## src/rtl/spi_transaction_fsm_pkg.sv

```systemverilog
// Shared definitions for the SPI memory-slave transaction controller:
// state encodings and the R/W bit polarity.
package spi_transaction_fsm_pkg;

    typedef enum logic [3:0] {
        StIdle        = 4'd0,
        StGet         = 4'd1,
        StGot         = 4'd2,
        StReadWait    = 4'd3,
        StReadLoad    = 4'd4,
        StReadShift   = 4'd5,
        StWriteGet    = 4'd6,
        StWriteCommit = 4'd7,
        StDone        = 4'd8
    } state_e;

    localparam logic RwRead = 1'b1;

endpackage

```

## src/rtl/spi_bit_counter.sv

```systemverilog
// Frame bit counter: synchronous clear has priority over increment, and the
// count saturates at WIDTH so it never wraps inside a frame.
module spi_bit_counter #(
    parameter int unsigned WIDTH = 8,
    parameter int unsigned CNT_W = 4
) (
    input  logic             clk,
    input  logic             reset_n,
    input  logic             clear,
    input  logic             inc,
    output logic [CNT_W-1:0] count
);

    localparam logic [CNT_W-1:0] MaxCnt = CNT_W'(WIDTH);

    logic [CNT_W-1:0] count_d;
    logic [CNT_W-1:0] count_q;

    always_comb begin
        count_d = count_q;
        if (clear) begin
            count_d = '0;
        end else if (inc && (count_q != MaxCnt)) begin
            count_d = count_q + CNT_W'(1);
        end
    end

    always_ff @(posedge clk or negedge reset_n) begin
        if (!reset_n) begin
            count_q <= '0;
        end else begin
            count_q <= count_d;
        end
    end

    assign count = count_q;

endmodule

```

## src/rtl/spi_transaction_fsm.sv

```systemverilog
// Transaction sequencer for the SPI memory slave: address frame, then either a
// memory write or a shift-register load followed by MISO drive for the read frame.
module spi_transaction_fsm
    import spi_transaction_fsm_pkg::*;
#(
    parameter int unsigned WIDTH = 8,
    parameter int unsigned CNT_W = 4
) (
    input  logic       clk,
    input  logic       reset_n,
    input  logic       csConditioned,
    input  logic       sclkPosEdge,
    input  logic       sclkNegEdge,
    input  logic       rwBit,
    output logic       addrWe,
    output logic       dmWe,
    output logic       srWe,
    output logic       misoBufferEn,
    output logic [3:0] state
);

    // A frame ends on the strobe that takes the count from WIDTH-1 to WIDTH.
    localparam logic [CNT_W-1:0] LastCnt = CNT_W'(WIDTH - 1);

    state_e           state_d;
    state_e           state_q;
    logic             cnt_clear;
    logic             cnt_inc;
    logic [CNT_W-1:0] cnt;

    logic addr_we_q;
    logic dm_we_q;
    logic sr_we_q;
    logic miso_en_q;

    spi_bit_counter #(
        .WIDTH (WIDTH),
        .CNT_W (CNT_W)
    ) u_bit_counter (
        .clk     (clk),
        .reset_n (reset_n),
        .clear   (cnt_clear),
        .inc     (cnt_inc),
        .count   (cnt)
    );

    always_comb begin
        state_d   = state_q;
        cnt_clear = 1'b0;
        cnt_inc   = 1'b0;
        // Chip-select release aborts from anywhere and beats every other transition.
        if ((state_q != StIdle) && csConditioned) begin
            state_d   = StIdle;
            cnt_clear = 1'b1;
        end else begin
            case (state_q)
                StIdle: begin
                    cnt_clear = 1'b1;
                    if (!csConditioned) begin
                        state_d = StGet;
                    end
                end
                StGet: begin
                    if (sclkPosEdge) begin
                        cnt_inc = 1'b1;
                        if (cnt == LastCnt) begin
                            state_d = StGot;
                        end
                    end
                end
                StGot: begin
                    cnt_clear = 1'b1;
                    state_d   = (rwBit == RwRead) ? StReadWait : StWriteGet;
                end
                StReadWait: begin
                    state_d = StReadLoad;
                end
                StReadLoad: begin
                    cnt_clear = 1'b1;
                    state_d   = StReadShift;
                end
                StReadShift: begin
                    if (sclkNegEdge) begin
                        cnt_inc = 1'b1;
                        if (cnt == LastCnt) begin
                            state_d = StDone;
                        end
                    end
                end
                StWriteGet: begin
                    if (sclkPosEdge) begin
                        cnt_inc = 1'b1;
                        if (cnt == LastCnt) begin
                            state_d = StWriteCommit;
                        end
                    end
                end
                StWriteCommit: begin
                    state_d = StDone;
                end
                StDone: begin
                    state_d = StDone;
                end
                default: begin
                    state_d   = StIdle;
                    cnt_clear = 1'b1;
                end
            endcase
        end
    end

    // Outputs are registered from the next state, so they track state_q exactly (Moore).
    always_ff @(posedge clk or negedge reset_n) begin
        if (!reset_n) begin
            state_q   <= StIdle;
            addr_we_q <= 1'b0;
            dm_we_q   <= 1'b0;
            sr_we_q   <= 1'b0;
            miso_en_q <= 1'b0;
        end else begin
            state_q   <= state_d;
            addr_we_q <= (state_d == StGot);
            dm_we_q   <= (state_d == StWriteCommit);
            sr_we_q   <= (state_d == StReadLoad);
            miso_en_q <= (state_d == StReadShift);
        end
    end

    assign addrWe       = addr_we_q;
    assign dmWe         = dm_we_q;
    assign srWe         = sr_we_q;
    assign misoBufferEn = miso_en_q;
    assign state        = state_q;

endmodule
```

## config.mk

```make
export PLATFORM = asap7
export DESIGN_NAME = spi_transaction_fsm
export DESIGN_NICKNAME = d
export VERILOG_FILES = /design/src/rtl/spi_transaction_fsm_pkg.sv /design/src/rtl/spi_bit_counter.sv /design/src/rtl/spi_transaction_fsm.sv
export SDC_FILE = /design/constraint.sdc
export NUM_CORES = 1
export LEC_CHECK = 0
export ABC_AREA = 1
export BUFFER_PORTS_ARGS = -buffer_cell BUFx2_ASAP7_75t_R
export CORE_ASPECT_RATIO = 0.6
export CORE_MARGIN = 0.75
export CORE_UTILIZATION = 30
export CORNER = BC
export DETAILED_ROUTE_END_ITERATION = 10
export GPL_TIMING_DRIVEN = 1
export PLACE_DENSITY = 0.48
export SLEW_MARGIN = 25
export SYNTH_ARGS = -nofsm -noshare
export SYNTH_HDL_FRONTEND = slang
export SYNTH_SLANG_ARGS = --single-unit
export TNS_END_PERCENT = 50
```

## constraint.sdc

```tcl
# times in ps, capacitances in fF
create_clock -name clk -period 170 [get_ports clk]
set_input_delay 8.5 -clock clk [delete_from_list [all_inputs] [get_ports clk]]
set_output_delay 8.5 -clock clk [all_outputs]
set_load 0.5 [all_outputs]
```

==> results of run 1 <==
worst min-delay path by stage:
stage,slack [ps],endpoint,start
floorplan,-8,addrWe,reset_n
global placement,12,u_bit_counter.count[1],reset_n
detailed placement,12,u_bit_counter.count[1],reset_n
CTS,2,u_bit_counter.count[1],reset_n
global route,2,u_bit_counter.count[1],reset_n
finish,-0.3,u_bit_counter.count[1],reset_n
power by group through the flow:
stage / logic [mW] / clock network (mW) / registers, mW
floorplan: 0.227 / 0 / 0.0904
global placement: 0.300 / 0 / 0.0923
detailed placement: 0.299 / 0 / 0.0925
CTS: 0.340 / 0.0900 / 0.0880
global route: 0.378 / 0.0935 / 0.0887
finish: 0.360 / 0.0889 / 0.0875
registers in the layout, summed over array words and instances (netlist names):
register             cells
misoBufferEn             1
dmWe                     1
addrWe                   1
srWe                     1
state                    4
u_bit_counter.count      4
kinds of logic after synthesis:
group | Yosys count | synth area share
flip-flops | 12 | 0.301
AND/OR/NAND/NOR | 64 | 0.453
AO/OA/AOI/OAI | 17 | 0.127
XOR/XNOR | 2 | 0.0212
buffers and inverters | 25 | 0.0946
other | 1 | 0.00290
critical path: stages, from the launching register on:
cell,delay [ps]
DFFASRHQNx1,53
BUFx3,21
NOR2x2,12
NAND2x1,9
AOI21x1,16
INVx1,10
NAND2x1,12
NOR2x1,17
NOR2x1,10
stage by stage:
step           instances  utilization  total power [mW]  hold WS (ps)
5_1_grt              219        0.431             0.560          1.90
4_1_cts              218        0.424             0.517          1.67
2_1_floorplan        132            -             0.318         -8.40
3_5_place_dp         207        0.401             0.392          12.4
3_3_place_gp         207        0.401             0.392          12.5
6_report             219        0.431             0.537        -0.254
cell type report:
cell class,count,area (sq um),share of cell area
multi-input combinational,83,9.52,0.448
tap,40,1.17,0.0549
inverter,23,1.15,0.0542
sequential,12,4.55,0.214
tie,12,0.525,0.0247
clock buffer,4,0.394,0.0185
timing repair buffer,45,3.95,0.186
cells in the final DEF, fill, tap and decap left out, types with 5 or more instances in the layout:
master / n
NOR2x1: 15
OAI21x1: 10
BUFx3: 26
NOR2x2: 6
NAND2x1: 21
AOI21x1: 5
TIEHIx1: 12
BUFx2: 18
INVx1: 17
NAND2x2: 6
DFFASRHQNx1: 12
repair_timing:
action / CTS / global route
setup buffers: 5 / 1
endpoints found under the hold margin: 12 / 0
cloned: 0 / 0
hold buffers: 2 / 0
setup endpoints to repair: 9 / 10
pin swaps: 9 / 6
resized for setup: 4 / 2
routing by layer:
metal | vias up | part of all wire | global-route usage
M1 | 467 | - | -
M3 | 33 | 0.43 | 0.0935
M6 | 0 | 0 | 0
M4 | 12 | 0.059 | 0.0214
M5 | 0 | 0.011 | 0.00579
M7 | - | 0 | 0
M2 | 590 | 0.49 | 0.126
==> flow_metrics.py, run 1 <==
metrics = {
    "power": {
        "p_int_uw": 291,
        "p_sw_frac": 0.458,
        "ir_worst_vdd_mv": 6.98,
        "pwr-share-seq": 0.163,
        "clkPwrFrac": 0.166,
        "leakage_nw": 13.2,
        "power_frac_comb": 0.671,
        "switchingPower_uw": 246,
        "pwr_density_cell_mw_per_mm2": 25200,
    },
    "timing": {
        "period_needed_ps": 173,
        "worst-slew-pin-transition_ps": 40.8,
        "relSlewSlack": 0.872,
        "tns_ps": -16.4,
        "whs_ps": -0.254,
        "hold_viol_final": 2,
        "fin_skew_ps": 2.34,
        "worst_slack_ps": -3.07,
        "report.final.slew_viol_count": 0,
        "fmax_ghz": 5.78,
        "fin_crit_sh": 1.02,
        "rsz0062_at_grt": "yes",
        "finalSetupViolations": 7,
    },
    "drt": {
        "wl_m2_um": 132,
        "vias_per_cell": 5.03,
        "dr.pass1.iters": 2,
        "via_count": 1102,
        "routed-wl-m4_um": 16,
        "drt-initial-drc-count": 7,
        "route.m3.wl_um": 118,
        "ant_nets": 0,
        "wl_per_cell_um": 1.24,
        "drc": 0,
        "drt_wl_total_um": 272,
    },
    "clock_tree": {
        "cts.sinks": 12,
        "cts_tree": "done",
        "clk_pin_slew_ps": 18,
        "worstSkewPairLatency_ps": 31,
        "cts_made_buffers": 3,
        "cts_root_buf": "BUFx2",
        "cts_buffer_depth": 2,
        "htree_num_levels": 1,
    },
    "synth": {
        "synth.top_cells.by_area": "DFFASRHQNx1 (30%), NAND2x1 (12%), NOR2x1 (8.7%)",
        "synth_top_area_frac": 0.301,
        "synth.distinct_cells": 21,
        "synth_seq_cells": 12,
        "ys.warnings.count": 1,
        "postSynthAreaPerCell_sq_um": 0.125,
        "ys.flop_type": "DFFASRHQNx1",
        "synth.most_common_cell": "NAND2x1",
        "synthCells": 121,
        "synthTopCellsByCount": "NAND2x1 (21), INVx1 (18), NOR2x1 (15), DFFASRHQNx1 (12), OAI21x1 (10)",
        "synthArstFlopShare": 1.00,
        "ys_seq_area_frac": 0.301,
        "yosysTopAreaCell": "DFFASRHQNx1",
        "synth_area_sq_um": 15.1,
    },
    "global_routing": {
        "grt_pass1_vias": 1119,
        "grt_max_degree": 13,
        "grt_overflow": 0,
        "grt_use_total": 0.0506,
        "grt_pass1_wl_um": 477,
    },
    "worst_setup_path": {
        "startpoint_type": "flop",
        "crit_end": "dmWe",
        "cp.required_ps": 188,
        "r2r_slack_ps": -3,
        "path_max_fanout": 4,
        "r2r-start": "state[2]",
        "r2r.worst_path.cells": 8,
        "setup.worst_path.class": "flop to flop",
        "r2r-end": "dmWe",
        "startpoint": "state[2]",
        "crit_path_end_kind": "flop",
        "critPathArrivalTime_ps": 191,
    },
    "final_layout": {
        "fin_area_sq_um": 21.3,
        "fill_cells": 267,
        "layout.nets": 186,
        "drive_above_1_share": 0.436,
        "syn2layout_area_growth_pct": 40.7,
        "antenna_cells": 0,
    },
    "die": {
        "rows": 20,
        "die_h_um": 7.00,
        "initial_utilization": 0.307,
        "coreArea_sq_um": 49.3,
        "ioPinCount": 14,
        "dieArea_sq_um": 74.6,
        "dieWidth_um": 10.7,
    },
    "run_status": {
        "outcome": "finished, violations left",
        "violations": "hold timing, setup timing",
    },
    "placement": {
        "dp_hpwl_um": 233,
        "post_dp_cell_area_sq_um": 19.7,
        "io_buffer_count": 13,
        "dp_slack_ps": -10.7,
        "place_congestion": 0.543,
    },
    "flow_run": {
        "maxCapViolCount": 0,
    },
    "hold_path": {
        "hold_class": "input pin to asynchronous set/reset pin",
    },
}
(Power assumes the default switching activity.)
==> inputs of run 2 (changes only) <==
--- a/config.mk
+++ b/config.mk
@@ -13,9 +13,11 @@
 export CORNER = BC
 export DETAILED_ROUTE_END_ITERATION = 10
 export GPL_TIMING_DRIVEN = 1
-export PLACE_DENSITY = 0.48
+export PLACE_DENSITY = 0.49
 export SLEW_MARGIN = 25
 export SYNTH_ARGS = -nofsm -noshare
 export SYNTH_HDL_FRONTEND = slang
+export SYNTH_HIERARCHICAL = 1
+export SYNTH_MINIMUM_KEEP_SIZE = 0
 export SYNTH_SLANG_ARGS = --single-unit
 export TNS_END_PERCENT = 50
==> flow_metrics.py, run 2 <==
metrics = {
    "run_status": {
        "outcome": "finished, violations left",
        "violations": "setup timing",
    },
    "worst_setup_path": {
        "cp.required_ps": 190,
        "r2r.worst_path.cells": 10,
        "setup.worst_path.class": "flop to flop",
        "critPathArrivalTime_ps": 208,
        "path_delay_family": "flip-flops",
        "crit_cells": 10,
        "critPathSlowestCell": "DFFASRHQNx1",
        "cp_num_buf_inv": 2,
        "path_max_fanout": 5,
        "crit_path_end_kind": "flop",
        "critPathMaxStageDelay_ps": 56,
        "crit_chain": "INVx3, NOR2x2, AND2x4, INVx3, AO21x1, AOI21x1, NAND2x2, OAI21x1, NAND2x2, NOR2x2",
        "startpoint_type": "flop",
    },
    "power": {
        "pwr_density_cell_mw_per_mm2": 21900,
        "leakage_nw": 13.8,
        "ir_worst_vdd_mv": 5.18,
    },
    "drt": {
        "drt-initial-drc-count": 8,
        "vias_per_cell": 4.80,
        "wl_m2_um": 128,
        "drt_wl_total_um": 271,
        "ant_nets": 0,
        "via_count": 1033,
        "routed-wl-m4_um": 17,
        "dr.pass1.iters": 2,
        "route.m3.wl_um": 119,
        "wl_per_cell_um": 1.26,
        "drc": 0,
    },
    "final_layout": {
        "fin_area_sq_um": 20.7,
        "syn2layout_area_growth_pct": 51.3,
        "finish.utilization": 0.464,
        "final_cell_mix": "BUFx3 (34), BUFx2 (18), NAND2x1 (15)",
        "antenna_cells": 0,
        "drive_above_1_share": 0.497,
        "fill_cells": 243,
        "layout.nets": 184,
        "layout_commonest_cell": "BUFx3",
        "final_cells": 215,
    },
    "clock_tree": {
        "cts_root_buf": "BUFx2",
        "htree_num_levels": 1,
        "cts_tree": "done",
        "cts_buffer_depth": 2,
        "cts.sinks": 12,
        "cts_made_buffers": 3,
        "worstSkewPairLatency_ps": 31,
        "clk_pin_slew_ps": 19,
    },
    "synth": {
        "ys.flop_type": "DFFASRHQNx1",
        "synth.distinct_cells": 24,
        "synth.top_cells.by_area": "DFFASRHQNx1 (33%), NAND2x1 (10%), NOR2x1 (10%)",
        "synth_area_sq_um": 13.7,
        "yosysTopAreaCell": "DFFASRHQNx1",
        "ys.warnings.count": 33,
        "synthArstFlopShare": 1.00,
        "synthCells": 110,
        "postSynthAreaPerCell_sq_um": 0.124,
        "ys_seq_area_frac": 0.333,
        "synth_seq_cells": 12,
        "synth_top_area_frac": 0.333,
        "synthTopCellsByCount": "INVx1 (16), NAND2x1 (16), NOR2x1 (16), DFFASRHQNx1 (12)",
    },
    "timing": {
        "fin_skew_ps": 2.44,
        "rsz0062_at_grt": "yes",
        "period_needed_ps": 187,
        "hold_viol_final": 0,
        "worst-slew-pin-transition_ps": 42.0,
        "relSlewSlack": 0.869,
        "worst_slack_ps": -17.4,
        "fmax_ghz": 5.34,
        "finalSetupViolations": 10,
        "report.final.slew_viol_count": 0,
        "fin_crit_sh": 1.10,
    },
    "flow_run": {
        "maxCapViolCount": 0,
    },
    "global_routing": {
        "grt_pass1_vias": 1070,
        "grt_use_total": 0.0578,
        "grt_pass1_wl_um": 474,
        "grt_max_degree": 13,
        "grt_overflow": 0,
    },
    "die": {
        "coreArea_sq_um": 44.6,
        "rows": 19,
        "dieArea_sq_um": 68.8,
        "initial_utilization": 0.307,
        "ioPinCount": 14,
        "die_h_um": 6.73,
        "dieWidth_um": 10.2,
    },
    "placement": {
        "post_dp_cell_area_sq_um": 19.2,
        "dp.cells": 202,
        "place_congestion": 0.571,
        "io_buffer_count": 13,
        "dp_hpwl_um": 233,
    },
    "hold_path": {
        "hold_class": "input pin to asynchronous set/reset pin",
    },
}
[run 2: cell type report]
class	instances	area, sq um	share of cell area
Inverter	23	1.25	0.0606
Clock buffer	4	0.394	0.0190
Timing Repair Buffer	53	4.65	0.225
Tie cell	12	0.525	0.0254
Sequential cell	12	4.55	0.220
Tap cell	38	1.11	0.0536
Multi-Input combinational cell	73	8.21	0.397
[run 2: per-stage QoR]
step | setup TNS (ps) | setup WS [ps] | hold WS (ps) | power, mW
3_5_place_dp | -134 | -22.0 | 12.9 | 0.339
3_3_place_gp | -134 | -21.1 | 12.6 | 0.338
4_1_cts | -118 | -16.4 | 1.85 | 0.453
2_1_floorplan | -127 | -32.4 | -8.40 | 0.253
5_1_grt | -190 | -24.4 | 2.02 | 0.474
6_report | -124 | -17.4 | 1.41 | 0.453
[run 2: worst paths after layout]
path | to | slack (ps) | startpoint
setup / recovery | u_bit_counter/count[3] | -17 | state[1]
hold / removal | u_bit_counter/count[2] | 1 | reset_n
setup reg to reg | u_bit_counter/count[3] | -17 | state[1]
hold reg to reg | u_bit_counter/count[0] | 54 | u_bit_counter/count[0]
max in group asynchronous | state[1] | 158 | reset_n
min in group clk | state[3] | 17 | csConditioned
[run 2: what timing repair did]
| item | 4_1_cts | 5_1_grt |
|---|---|---|
| hold buffers | 2 | 0 |
| pin swaps | 19 | 6 |
| setup endpoints to repair | 9 | 10 |
| endpoints found under the hold margin | 12 | 0 |
| gates cloned | 0 | 0 |
| setup buffers | 7 | 0 |
| gates resized for setup | 4 | 2 |
[run 2: power breakdown]
part / internal, mW / switching (mW)
sequential: 0.0752 / 0.00493
combinational: 0.131 / 0.152
clock: 0.0501 / 0.0390
total: 0.257 / 0.196
[run 2: cells by family (layout without fill, tap and decap cells)]
logic type,Yosys count,after routing,share of synthesized area
other,2,12,0.00640
buffers and inverters,23,80,0.0874
and+or+nand+nor,57,57,0.439
AOI/OAI and AO/OA,16,16,0.134
DFF,12,12,0.333
[run 2: layer usage]
layer  GRT usage  part of all wire  vias to the layer above
M1             -                 -                      452
M6             0                 0                        0
M7             0                 0                        -
M3         0.104              0.44                       35
M2         0.144              0.47                      535
M4        0.0214             0.063                       11
M5        0.0133             0.022                        0
[run 2: worst reg2reg max path, delay by kind of cell, from the launching register on]
kind                   cells  stage delay (ps)
AND/OR/NAND/NOR            5               53
AO/OA/AOI/OAI              3               51
buffers and inverters      2               17
flip-flops                 1               56
